### src/rtl/delta_bbox.sv
// delta_bbox: reduces a binary motion mask to one bounding box per frame.
// The raster position is tracked internally from the active-video qualifier.
// Min/max X/Y and a saturating hit count are accumulated over the frame, and
// the results are published once per frame with a one-cycle strobe.
module delta_bbox #(
    parameter int unsigned INPUT_WIDTH = 10,
    parameter int unsigned X_WIDTH     = 10,
    parameter int unsigned Y_WIDTH     = 10,
    parameter int unsigned H_ACTIVE    = 640,
    parameter int unsigned V_ACTIVE    = 480,
    parameter int unsigned MIN_COUNT   = 16
) (
    input  logic                       clk,
    input  logic                       aresetn,
    input  logic                       frame_start,
    input  logic                       is_not_blank,
    input  logic [INPUT_WIDTH-1:0]     delta_frame,
    output logic [X_WIDTH-1:0]         box_x_min,
    output logic [X_WIDTH-1:0]         box_x_max,
    output logic [Y_WIDTH-1:0]         box_y_min,
    output logic [Y_WIDTH-1:0]         box_y_max,
    output logic [X_WIDTH+Y_WIDTH-1:0] pixel_count,
    output logic                       box_valid,
    output logic                       result_strobe,
    output logic                       frame_error
);

    localparam int unsigned CNT_WIDTH = X_WIDTH + Y_WIDTH;

    localparam logic [X_WIDTH-1:0]   X_LAST  = X_WIDTH'(H_ACTIVE - 1);
    localparam logic [Y_WIDTH-1:0]   Y_LAST  = Y_WIDTH'(V_ACTIVE - 1);
    localparam logic [CNT_WIDTH-1:0] CNT_MIN = CNT_WIDTH'(MIN_COUNT);

    typedef enum logic [1:0] {
        IDLE    = 2'd0,
        ACCUM   = 2'd1,
        PUBLISH = 2'd2
    } state_t;

    state_t state;
    state_t state_next;

    // Raster position of the next active pixel
    logic [X_WIDTH-1:0]   x_pos;
    logic [Y_WIDTH-1:0]   y_pos;

    // Per-frame accumulators
    logic [X_WIDTH-1:0]   x_min_acc;
    logic [X_WIDTH-1:0]   x_max_acc;
    logic [Y_WIDTH-1:0]   y_min_acc;
    logic [Y_WIDTH-1:0]   y_max_acc;
    logic [CNT_WIDTH-1:0] count_acc;

    // Control decodes
    logic hit;
    logic frame_init;
    logic frame_abort;
    logic accept;
    logic accept_hit;
    logic at_line_end;
    logic at_frame_end;
    logic last_pixel;
    logic publish;
    logic count_valid;

    // Decode pixel acceptance, frame boundaries and the abort condition
    always_comb begin
        hit          = |delta_frame;
        frame_init   = frame_start;
        frame_abort  = (state == ACCUM) && frame_start;
        // A pixel sharing a cycle with frame_start belongs to the frame being
        // discarded (or to no frame at all), so it is never accepted.
        accept       = (state == ACCUM) && is_not_blank && !frame_start;
        accept_hit   = accept && hit;
        at_line_end  = (x_pos == X_LAST);
        at_frame_end = at_line_end && (y_pos == Y_LAST);
        last_pixel   = accept && at_frame_end;
        publish      = (state == PUBLISH);
        count_valid  = (count_acc >= CNT_MIN);
    end

    // State register
    always_ff @(posedge clk or negedge aresetn) begin
        if (!aresetn) begin
            state <= IDLE;
        end else begin
            state <= state_next;
        end
    end

    // Next-state logic
    always_comb begin
        state_next = state;
        unique case (state)
            IDLE: begin
                if (frame_start) begin
                    state_next = ACCUM;
                end
            end
            ACCUM: begin
                if (frame_start) begin
                    state_next = ACCUM;
                end else if (last_pixel) begin
                    state_next = PUBLISH;
                end
            end
            PUBLISH: begin
                if (frame_start) begin
                    state_next = ACCUM;
                end else begin
                    state_next = IDLE;
                end
            end
            default: begin
                state_next = IDLE;
            end
        endcase
    end

    // Raster counter: advances only on accepted pixels, wraps per line/frame
    always_ff @(posedge clk or negedge aresetn) begin
        if (!aresetn) begin
            x_pos <= '0;
            y_pos <= '0;
        end else if (frame_init) begin
            x_pos <= '0;
            y_pos <= '0;
        end else if (accept) begin
            if (at_line_end) begin
                x_pos <= '0;
                if (y_pos == Y_LAST) begin
                    y_pos <= '0;
                end else begin
                    y_pos <= y_pos + 1'b1;
                end
            end else begin
                x_pos <= x_pos + 1'b1;
            end
        end
    end

    // Column bounds of the hits seen so far in this frame
    always_ff @(posedge clk or negedge aresetn) begin
        if (!aresetn) begin
            x_min_acc <= '1;
            x_max_acc <= '0;
        end else if (frame_init) begin
            x_min_acc <= '1;
            x_max_acc <= '0;
        end else if (accept_hit) begin
            if (x_pos < x_min_acc) begin
                x_min_acc <= x_pos;
            end
            if (x_pos > x_max_acc) begin
                x_max_acc <= x_pos;
            end
        end
    end

    // Row bounds of the hits seen so far in this frame
    always_ff @(posedge clk or negedge aresetn) begin
        if (!aresetn) begin
            y_min_acc <= '1;
            y_max_acc <= '0;
        end else if (frame_init) begin
            y_min_acc <= '1;
            y_max_acc <= '0;
        end else if (accept_hit) begin
            if (y_pos < y_min_acc) begin
                y_min_acc <= y_pos;
            end
            if (y_pos > y_max_acc) begin
                y_max_acc <= y_pos;
            end
        end
    end

    // Saturating hit counter
    always_ff @(posedge clk or negedge aresetn) begin
        if (!aresetn) begin
            count_acc <= '0;
        end else if (frame_init) begin
            count_acc <= '0;
        end else if (accept_hit && (count_acc != '1)) begin
            count_acc <= count_acc + 1'b1;
        end
    end

    // Published results: latched in PUBLISH, held until the next publish.
    // A frame_start in PUBLISH reinitialises the accumulators on the same
    // edge, which is safe because these registers sample the old values.
    always_ff @(posedge clk or negedge aresetn) begin
        if (!aresetn) begin
            box_x_min   <= '0;
            box_x_max   <= '0;
            box_y_min   <= '0;
            box_y_max   <= '0;
            pixel_count <= '0;
            box_valid   <= 1'b0;
        end else if (publish) begin
            pixel_count <= count_acc;
            box_valid   <= count_valid;
            if (count_valid) begin
                box_x_min <= x_min_acc;
                box_x_max <= x_max_acc;
                box_y_min <= y_min_acc;
                box_y_max <= y_max_acc;
            end else begin
                box_x_min <= '0;
                box_x_max <= '0;
                box_y_min <= '0;
                box_y_max <= '0;
            end
        end
    end

    // One-cycle event pulses
    always_ff @(posedge clk or negedge aresetn) begin
        if (!aresetn) begin
            result_strobe <= 1'b0;
            frame_error   <= 1'b0;
        end else begin
            result_strobe <= publish;
            frame_error   <= frame_abort;
        end
    end

endmodule

### config.mk
export PLATFORM = ihp-sg13g2
export DESIGN_NAME = delta_bbox
export DESIGN_NICKNAME = d
export VERILOG_FILES = /design/src/rtl/delta_bbox.sv
export SDC_FILE = /design/constraint.sdc
export NUM_CORES = 1
export LEC_CHECK = 0
export BUFFER_PORTS_ARGS = -buffer_cell sg13g2_buf_2
export CORE_MARGIN = 24
export CORE_UTILIZATION = 45
export DETAILED_ROUTE_END_ITERATION = 7
export PLACE_DENSITY = 0.76
export SLEW_MARGIN = 20
export SYNTH_ARGS = -nofsm -noshare
export SYNTH_HDL_FRONTEND = slang
export SYNTH_SLANG_ARGS = --single-unit
### constraint.sdc
create_clock -name clk -period 1.6 [get_ports clk]
set_input_delay 0.32 -clock clk [delete_from_list [all_inputs] [get_ports clk]]
set_output_delay 0.32 -clock clk [all_outputs]
set_load 0.03 [all_outputs]
## Word level (Yosys, flattened, before mapping)

Index checks and enable logic that the tools add are counted.

| operators by class | value |
|---|---|
| add/sub/neg operators | 3 |
| order comparisons | 5 |
| eq/ne operators | 7 |
| multiplexer cells | 30 |
| reduce and logical (&&, ||, !) cells | 24 |

Operator list:

| kind | number |
|---|---|
| 2-to-1 mux 10 bit | 23 |
| 2-to-1 mux 20 bit | 2 |
| adder 10 x 1 -> 10 bit, second input constant | 2 |
| adder 20 x 1 -> 20 bit, second input constant | 1 |
| >= comparator 20 x 5 -> 1 bit, second input constant | 1 |
| > comparator 10 bit | 2 |
| less-than comparator 10 bit | 2 |
| != test 20 bit, second input constant | 1 |
| nonzero test 2 bit | 8 |
| AND reduction 2 bit | 6 |
| equality test 10 bit, second input constant | 1 |
| equality test 10 x 9 -> 1 bit, second input constant | 1 |
| OR reduction 10 bit | 1 |
| logical AND 1 bit | 7 |
| 2-to-1 mux 2 bit | 3 |
| one-hot mux 2 bit (3 select lines) | 1 |
| != test 3 bit, second input constant | 1 |
| equality test 2 x 1 -> 1 bit, second input constant | 1 |
| equality test 2 bit, second input constant | 1 |
| zero test 2 bit | 1 |
| != test 2 bit, second input constant | 1 |
| zero test 1 bit | 1 |
| 2-to-1 mux 1 bit | 1 |

| storage, ports and cells | value |
|---|---|
| register bits after elaboration | 145 |
| output and inout bits | 63 |
| word-level logic and storage cells | 85 |

## Longest topological paths before layout

Gate-level depths: netlist (run 1).

| depth | value |
|---|---|
| depth after elaboration | 7 |
| gate-level depth with buffers | 10 |
| depth with buffers taken out | 7 |

## Least setup slack after synthesis (run 1)

Ideal clock, no wire load.

| path | value |
|---|---|
| path kind | reg2reg |
| from | register count_acc[10] |
| to | register count_acc[13] |
| library setup time | 126 ps |
| arrival time | 1242 ps |
| data required time | 1474 ps |
| path slack | 232 ps |
| cell stages (with the launch flop) | 11 |
| cell sequence | dfrbpq_1 buf_8 nand4_1 nor4_2 and4_2 a21o_2 buf_8 buf_16 nor3_1 a21oi_2 o21ai_1 |

| between the ends | value |
|---|---|
| word-level cells in the longest chain between the ends | 3 |

Ends and longest elaborated chain:

| item | RTL line | text |
|---|---|---|
| start: declaration | 52 | `logic [CNT_WIDTH-1:0] count_acc;` |
| start signal: assignment | 185 | `count_acc <= count_acc + 1'b1;` |
| adder 20 x 1 -> 20 bit / != test 20 bit (equally long branches) | 185, 184 |  |
| 2-to-1 mux 20 bit / logical AND 1 bit (equally long branches) | 184 | `end else if (accept_hit && (count_acc != '1)) begin` |
| 2-to-1 mux 20 bit / nonzero test 2 bit (equally long branches) | - |  |

Several ways; a longest one is shown, not always the timed one. The select of a mux whose other input is x is not followed.
A chain may end at the register's enable or synchronous reset.

## Worst setup path in the final report (run 1)

| path | value |
|---|---|
| from | register count_acc[12] |
| to | register count_acc[10] |

| between the ends | value |
|---|---|
| word-level cells in the longest chain between the ends | 3 |

Ends and longest elaborated chain:

| item | RTL line |
|---|---|
| != test 20 bit | 184 |
| logical AND 1 bit | 184 |
| nonzero test 2 bit (no source line) | - |

No other way between the ends.

==> metrics.md, run 1 <==
| Metric | Value |
|---|---|
| Area Overhead vs Synth | `19.4%` |
| Clk pin slew, worst setup/hold paths | `approximately 0.030 ns` |
| TAP cells | `0` |
| Pwr dens | `612 nW/µm²` |
| Clock root cell | `buf_8` |
| Die area | `roughly 48,000 µm²` |
| Vias per cell | `6.07` |
| NetSw | `around 1.5 mW` |
| Syn Nets | `between 700 and 800` |
| VDD IR max | `0.00865 V` |
| Mean Syn Cell Area | `17.2 µm²` |
| Sw frac | `0.154` |
| Final Critical Period | `1.47 ns` |
| Num CTS Buffers | `49` |
| Worst path slowest cell | `and4_2` |
| Worst-path cell chain | `nand4_1, nor4_2, and4_2, a21o_2, buf_2, nor3_1, a21oi_1, o21ai_1` |
| Total number of placement rows | `44` |
| Area contributors post-synth | `dfrbpq_1 (54%), o21ai_1 (5.3%), mux2_1 (5.3%)` |
| Layout Nets | `947` |
| Remaining DRCs | `0` |
| Failing checks | `fanout limit` |
| Final setup vio count | `0` |
| Final Hold Viols | `0` |
| RSZ-0062 raised after global routing | `no` |
| Yosys warnings | `1` |
| Clock network fraction of design power | `0.445` |
| Die height | `218 µm` |
| Via count | `between 5,000 and 6,000` |
| Crit start category | `flop` |
| Seq/Total Area, Yosys | `0.543` |
| Synth area leader | `dfrbpq_1` |
| Distinct cells, synth | `36` |
| Post-synth top cells | `dfrbpq_1 (145), o21ai_1 (77), nand2_1 (67)` |
| Critical path class | `reg -> reg` |
| CTS tree | `built` |
| Syn Inst Count | `between 700 and 800` |
| Largest net degree at the start of global routing | `17` |
| Routed WL | `approximately 24,000 µm` |
| N_diodes | `0` |
| Setup tns final | `0 ns` |
| Critical path arrival | `1.72 ns` |
| 1st-pass router iterations | `4` |
| DP HPWL | `18,100 µm` |
| Crit path max fanout | `8` |
| Core area | `about 28,000 µm²` |
| Die W | `around 220 µm` |
| First-pass GRT wire length | `roughly 38,000 µm` |
| Cell with the most instances after synthesis | `dfrbpq_1` |
| Worst endpoint required time | `1.85 ns` |
| Port bufs | `76` |
| Sequential Power Share | `0.523` |
| Clock Latency Late Sink | `about 0.37 ns` |
| Max-cap violations | `0` |
| GRT overflow | `0` |
| Fillers | `1,506` |
| Multi-input gate area | `5050 µm²` |
| Vias in the first global route | `approximately 5,700` |
| Synth Register Bits | `approximately 150` |
| Total GRT Usage | `0.0666` |
| GP Congestion | `0.538` |
| Wire length per cell | `about 25 µm` |
| CP Capture Type | `flop` |
| Max-fanout violation count | `1` |
| Max Slew Vio Count | `0` |
| Top Ports | `77` |
| Logic pwr share | `0.032` |
| Initial Util | `0.461` |
| Hold buffers post-CTS | `0` |
| Netlist Area Pre-Place | `between 10,000 and 15,000 µm²` |
| Routed wl Metal4 | `about 550 µm` |
| Fin Clk Skew | `about 0.007 ns` |
| Least-Margin Pin Slew | `between 0.2 and 0.3 ns` |
| Ys flop type | `dfrbpq_1` |
| Setup WS post-layout | `between 0.1 and 0.15 ns` |
| Final ANT Viol Nets | `0` |
| Top-area cell type share of the netlist area | `0.543` |
| Clock Sinks | `approximately 150` |
| Metal3 WL | `10,500 µm` |
| Initial antenna violation count | `0` |
| Dpl ws | `between 0.05 and 0.06 ns` |
| Period utilization | `0.920` |
| Power, Total | `9.55 mW` |
| CTS H-tree depth | `5` |
| Maximum clock path buffer count | `3` |
| Share of cells above drive strength 1 | `0.164` |
| Leak pwr | `907 nW` |
| CP max stage delay | `0.25 ns` |
| Hold WC Path Type | `in -> reg` |
| Wl on Metal2 | `approximately 13,000 µm` |
| Initial drt markers | `about 370` |
| Slew headroom | `0.899` |
| Worst hold margin | `roughly 0.15 ns` |
| Status | `finished, violations left` |
| Register area | `7100 µm²` |
| Finished Core Util | `0.551` |
| Max frequency | `680 MHz` |
| Internal Pwr Total | `between 8 and 9 mW` |
logic make-up (layout without fill, tap and decap cells):
family / count (synthesis) / after routing / share of synthesized area
buffers and inverters: 117 / 302 / 0.0719
AND/OR/NAND/NOR: 259 / 259 / 0.170
flip-flops: 145 / 145 / 0.543
AO/OA/AOI/OAI: 187 / 187 / 0.145
XOR/XNOR: 15 / 15 / 0.0167
multiplexers: 38 / 38 / 0.0527
placed cells by master (no fill, tap or decap), types with 2 or more instances in the layout:
cell,Yosys,routed
mux2_1,38,38
and3_1,3,3
dfrbpq_1,145,145
o21ai_1,77,77
and2_1,14,13
buf_1,43,90
a21o_1,27,27
nor4_1,9,9
buf_4,1,5
nor2_1,64,64
nand3_1,25,25
nand4_1,8,8
inv_1,51,66
a221oi_1,9,9
a22oi_1,27,27
nor2b_1,31,31
nor3_1,17,16
a21oi_1,45,45
xor2_1,6,6
nor3_2,1,2
buf_2,13,88
buf_16,1,16
nand2_1,67,66
xnor2_1,9,9
buf_8,7,36
nand2b_1,9,9
nand3b_1,4,4
nor4_2,2,2
worst max-delay path: cells and delay by family, from the launching register on:
kind            cells  cell delay [ns]
compound gates      3             0.32
flops               1             0.23
simple gates        4             0.67
buf+inv             1             0.14
timing repair:
item | 4_1_cts | 5_1_grt
setup buffers | 0 | 2
gates resized for setup | 0 | 5
setup endpoints to repair | 0 | 10
hold endpoints to repair | 0 | 0
flip-flops by register name, summed over array words and instances (netlist names):
name,flops
x_pos,10
box_x_min,10
y_max_acc,10
state,2
count_acc,20
box_x_max,10
x_min_acc,10
x_max_acc,10
pixel_count,20
box_valid,1
y_pos,10
box_y_max,10
result_strobe,1
box_y_min,10
y_min_acc,10
frame_error,1
power groups by stage:
stage	Clock [mW]	Combinational, mW	Sequential [mW]
finish	4.25	0.303	5.00
CTS	4.30	0.300	5.00
global placement	0	0.291	5.03
global route	4.46	0.332	5.00
detailed placement	0	0.299	5.04
floorplan	0	0.185	5.03
cell type report:
cell class / instances / share of cell area
sequential: 145 / 0.455
clock buffer: 49 / 0.0963
timing repair buffer: 186 / 0.102
clock inverter: 15 / 0.00523
multi-input combinational: 499 / 0.323
inverter: 52 / 0.0182
path summary, 6_finish.rpt:
check / cells past startpoint / slack (ns) / startpoint / endpoint
worst min register to register: 2 / 0.28 / box_x_min[5] / box_x_min[5]
worst min-delay path: 2 / 0.15 / frame_start / frame_error
worst max register to register: 8 / 0.13 / count_acc[12] / count_acc[10]
worst max-delay path: 8 / 0.13 / count_acc[12] / count_acc[10]
max in group asynchronous: 3 / 0.95 / aresetn / y_max_acc[6]
min in group asynchronous: 1 / 0.21 / aresetn / box_y_max[4]
routing by layer:
metal,global-route usage,part of all wire,vias up
Metal1,-,-,3074
Metal2,0.170,0.54,2568
Metal3,0.104,0.44,99
Metal4,0,0.023,0
Metal5,0,0,-
through the flow:
| step | cells | area (µm²) |
|---|---|---|
| CTS | 944 | 15600 |
| finish | 946 | 15600 |
| global route | 946 | 15600 |
| detailed placement | 880 | 14000 |
| global placement | 880 | 14000 |
| floorplan | 761 | 13100 |
Power figures use the tool's default switching activity.
==> run 2: changes to the inputs <==
--- a/config.mk
+++ b/config.mk
@@ -6,9 +6,10 @@
 export NUM_CORES = 1
 export LEC_CHECK = 0
 export BUFFER_PORTS_ARGS = -buffer_cell sg13g2_buf_2
-export CORE_MARGIN = 24
+export CORE_MARGIN = 17
 export CORE_UTILIZATION = 45
 export DETAILED_ROUTE_END_ITERATION = 7
+export MAX_ROUTING_LAYER = Metal4
 export PLACE_DENSITY = 0.76
 export SLEW_MARGIN = 20
 export SYNTH_ARGS = -nofsm -noshare
==> run 2 against run 1 <==
Against the previous run:
- the flow still finishes with violations (fanout limit)
- critical path depth grew 1
- first-iteration DRC count is 21% lower
- global-route usage up 4.3 points
- critical endpoint is now x_max_acc[0]
- highest routed layer unchanged
==> metrics.md, run 2 (synthesis gave the netlist of run 1 again) <==
| Metric | Value |
|---|---|
| Critical path arrival | `1.75 ns` |
| Share of cells above drive strength 1 | `0.158` |
| Multi-input gate area | `5040 µm²` |
| Hold buffers post-CTS | `0` |
| Initial antenna violation count | `0` |
| Slew headroom | `0.857` |
| Remaining DRCs | `0` |
| Worst hold margin | `~0.23 ns` |
| Register area | `roughly 7100 µm²` |
| Num CTS Buffers | `between 40 and 50` |
| VDD IR max | `roughly 0.015 V` |
| Setup WS post-layout | `~0.099 ns` |
| Leak pwr | `between 800 and 900 nW` |
| Routed wl Metal4 | `769 µm` |
| Least-Margin Pin Slew | `between 0.3 and 0.4 ns` |
| Via count | `roughly 6,000` |
| Pwr dens | `~610 nW/µm²` |
| Core area | `about 28,000 µm²` |
| Wl on Metal2 | `approximately 13,000 µm` |
| Final Critical Period | `about 1.5 ns` |
| Commonest non-fill, non-tap cells in the layout | `dfrbpq_1 (145), buf_1 (102), buf_2 (85)` |
| Max Slew Vio Count | `0` |
| Die area | `around 42,000 µm²` |
| GP Congestion | `about 0.6` |
| Final ANT Viol Nets | `0` |
| Crit start category | `flop` |
| Metal3 WL | `roughly 10,000 µm` |
| Max frequency | `about 670 MHz` |
| GRT overflow | `0` |
| Final Hold Viols | `0` |
| Total number of placement rows | `44` |
| Largest net degree at the start of global routing | `17` |
| RSZ-0062 raised after global routing | `no` |
| Failing checks | `fanout limit` |
| Layout Nets | `between 900 and 1,000` |
| Status | `finished, violations left` |
| Max-fanout violation count | `1` |
| DP HPWL | `between 15,000 and 20,000 µm` |
| Vias per cell | `6.10` |
| Max-cap violations | `0` |
| Initial drt markers | `about 300` |
| CP Capture Type | `flop` |
| Wire length per cell | `roughly 25 µm` |
| Clock root cell | `buf_8` |
| CTS tree | `built` |
| Top flop regs | `count_acc (20), pixel_count (20)` |
| Clock Sinks | `around 150` |
| Port bufs | `between 70 and 80` |
| Routed WL | `roughly 24,000 µm` |
| Commonest non-fill, non-tap cell in the layout | `dfrbpq_1` |
| N_diodes | `0` |
| Crit path max fanout | `6` |
| Vias in the first global route | `just over 6,000` |
| Period utilization | `0.938` |
| Worst endpoint required time | `about 1.9 ns` |
| Final setup vio count | `0` |
| Top Ports | `a little under 80` |
| Critical path class | `reg -> reg` |
| First-pass GRT wire length | `39,200 µm` |
| Clock Latency Late Sink | `approximately 0.37 ns` |
| Initial Util | `0.463` |
| Die height | `just over 200 µm` |
| 1st-pass router iterations | `4` |
| Clk pin slew, worst setup/hold paths | `roughly 0.030 ns` |
| Hold WC Path Type | `in -> reg` |
| Power, Total | `9.59 mW` |
| R2R setup slack | `0.1 ns` |
| TAP cells | `0` |
| Fin Clk Skew | `between 0.004 and 0.005 ns` |
| Setup tns final | `0 ns` |
| Total GRT Usage | `0.110` |
| Fillers | `between 1,500 and 2,000` |
| Maximum clock path buffer count | `3` |
| Area Overhead vs Synth | `20.1%` |
| Dpl ws | `~0.017 ns` |
| Die W | `approximately 200 µm` |
| CTS H-tree depth | `5` |
[run 2: changes by cell type in the layout (fill, tap and decap cells not counted), sizes merged]
cell	delta
buf	+9
[run 2: path summary, 6_finish.rpt]
check	from	to	cells past startpoint
worst max-delay path	x_pos[0]	x_max_acc[0]	9
worst min-delay path	is_not_blank	x_pos[1]	4
worst max register to register	x_pos[0]	x_max_acc[0]	9
worst min register to register	box_y_min[0]	box_y_min[0]	2
max in group asynchronous	aresetn	pixel_count[4]	3
min in group asynchronous	aresetn	y_max_acc[5]	2
[run 2: area by class of cell]
type	instances	share of cell area
clock inverter	15	0.00520
timing repair buffer	195	0.108
sequential	145	0.452
inverter	52	0.0183
multi-input combinational	499	0.321
clock buffer	49	0.0958
[run 2: critical path: stages, from the launching register on]
cell and delay, ns:
dfrbpq_1 0.24, nand2b_1 0.09, o21ai_1 0.15, nand3b_1 0.12, a221oi_1 0.16, a221oi_1 0.13, nor3_2 0.14, buf_8 0.12
buf_8 0.08, mux2_1 0.15
[run 2: report_power, final]
| part | switching [mW] | internal, mW |
|---|---|---|
| combinational | 0.177 | 0.143 |
| clock | 1.28 | 2.99 |
| sequential | 0.0362 | 4.96 |
[run 2: metrics by stage]
stage | instances | cell area (µm²) | utilization
4_1_cts | 953 | 15700 | 0.555
6_report | 955 | 15700 | 0.556
3_3_place_gp | 889 | 14100 | 0.499
2_1_floorplan | 761 | 13100 | -
3_5_place_dp | 889 | 14100 | 0.499
5_1_grt | 955 | 15700 | 0.556
[run 2: what timing repair did]
item | 4_1_cts | 5_1_grt
setup buffers | 0 | 2
setup endpoints to repair | 0 | 16
gates resized for setup | 0 | 3
[run 2: routing by layer]
layer,up-vias,GRT usage,share of wire
Metal2,2625,0.207,0.55
Metal4,0,0.00149,0.032
Metal1,3101,-,-
Metal5,-,-,0
Metal3,103,0.119,0.42
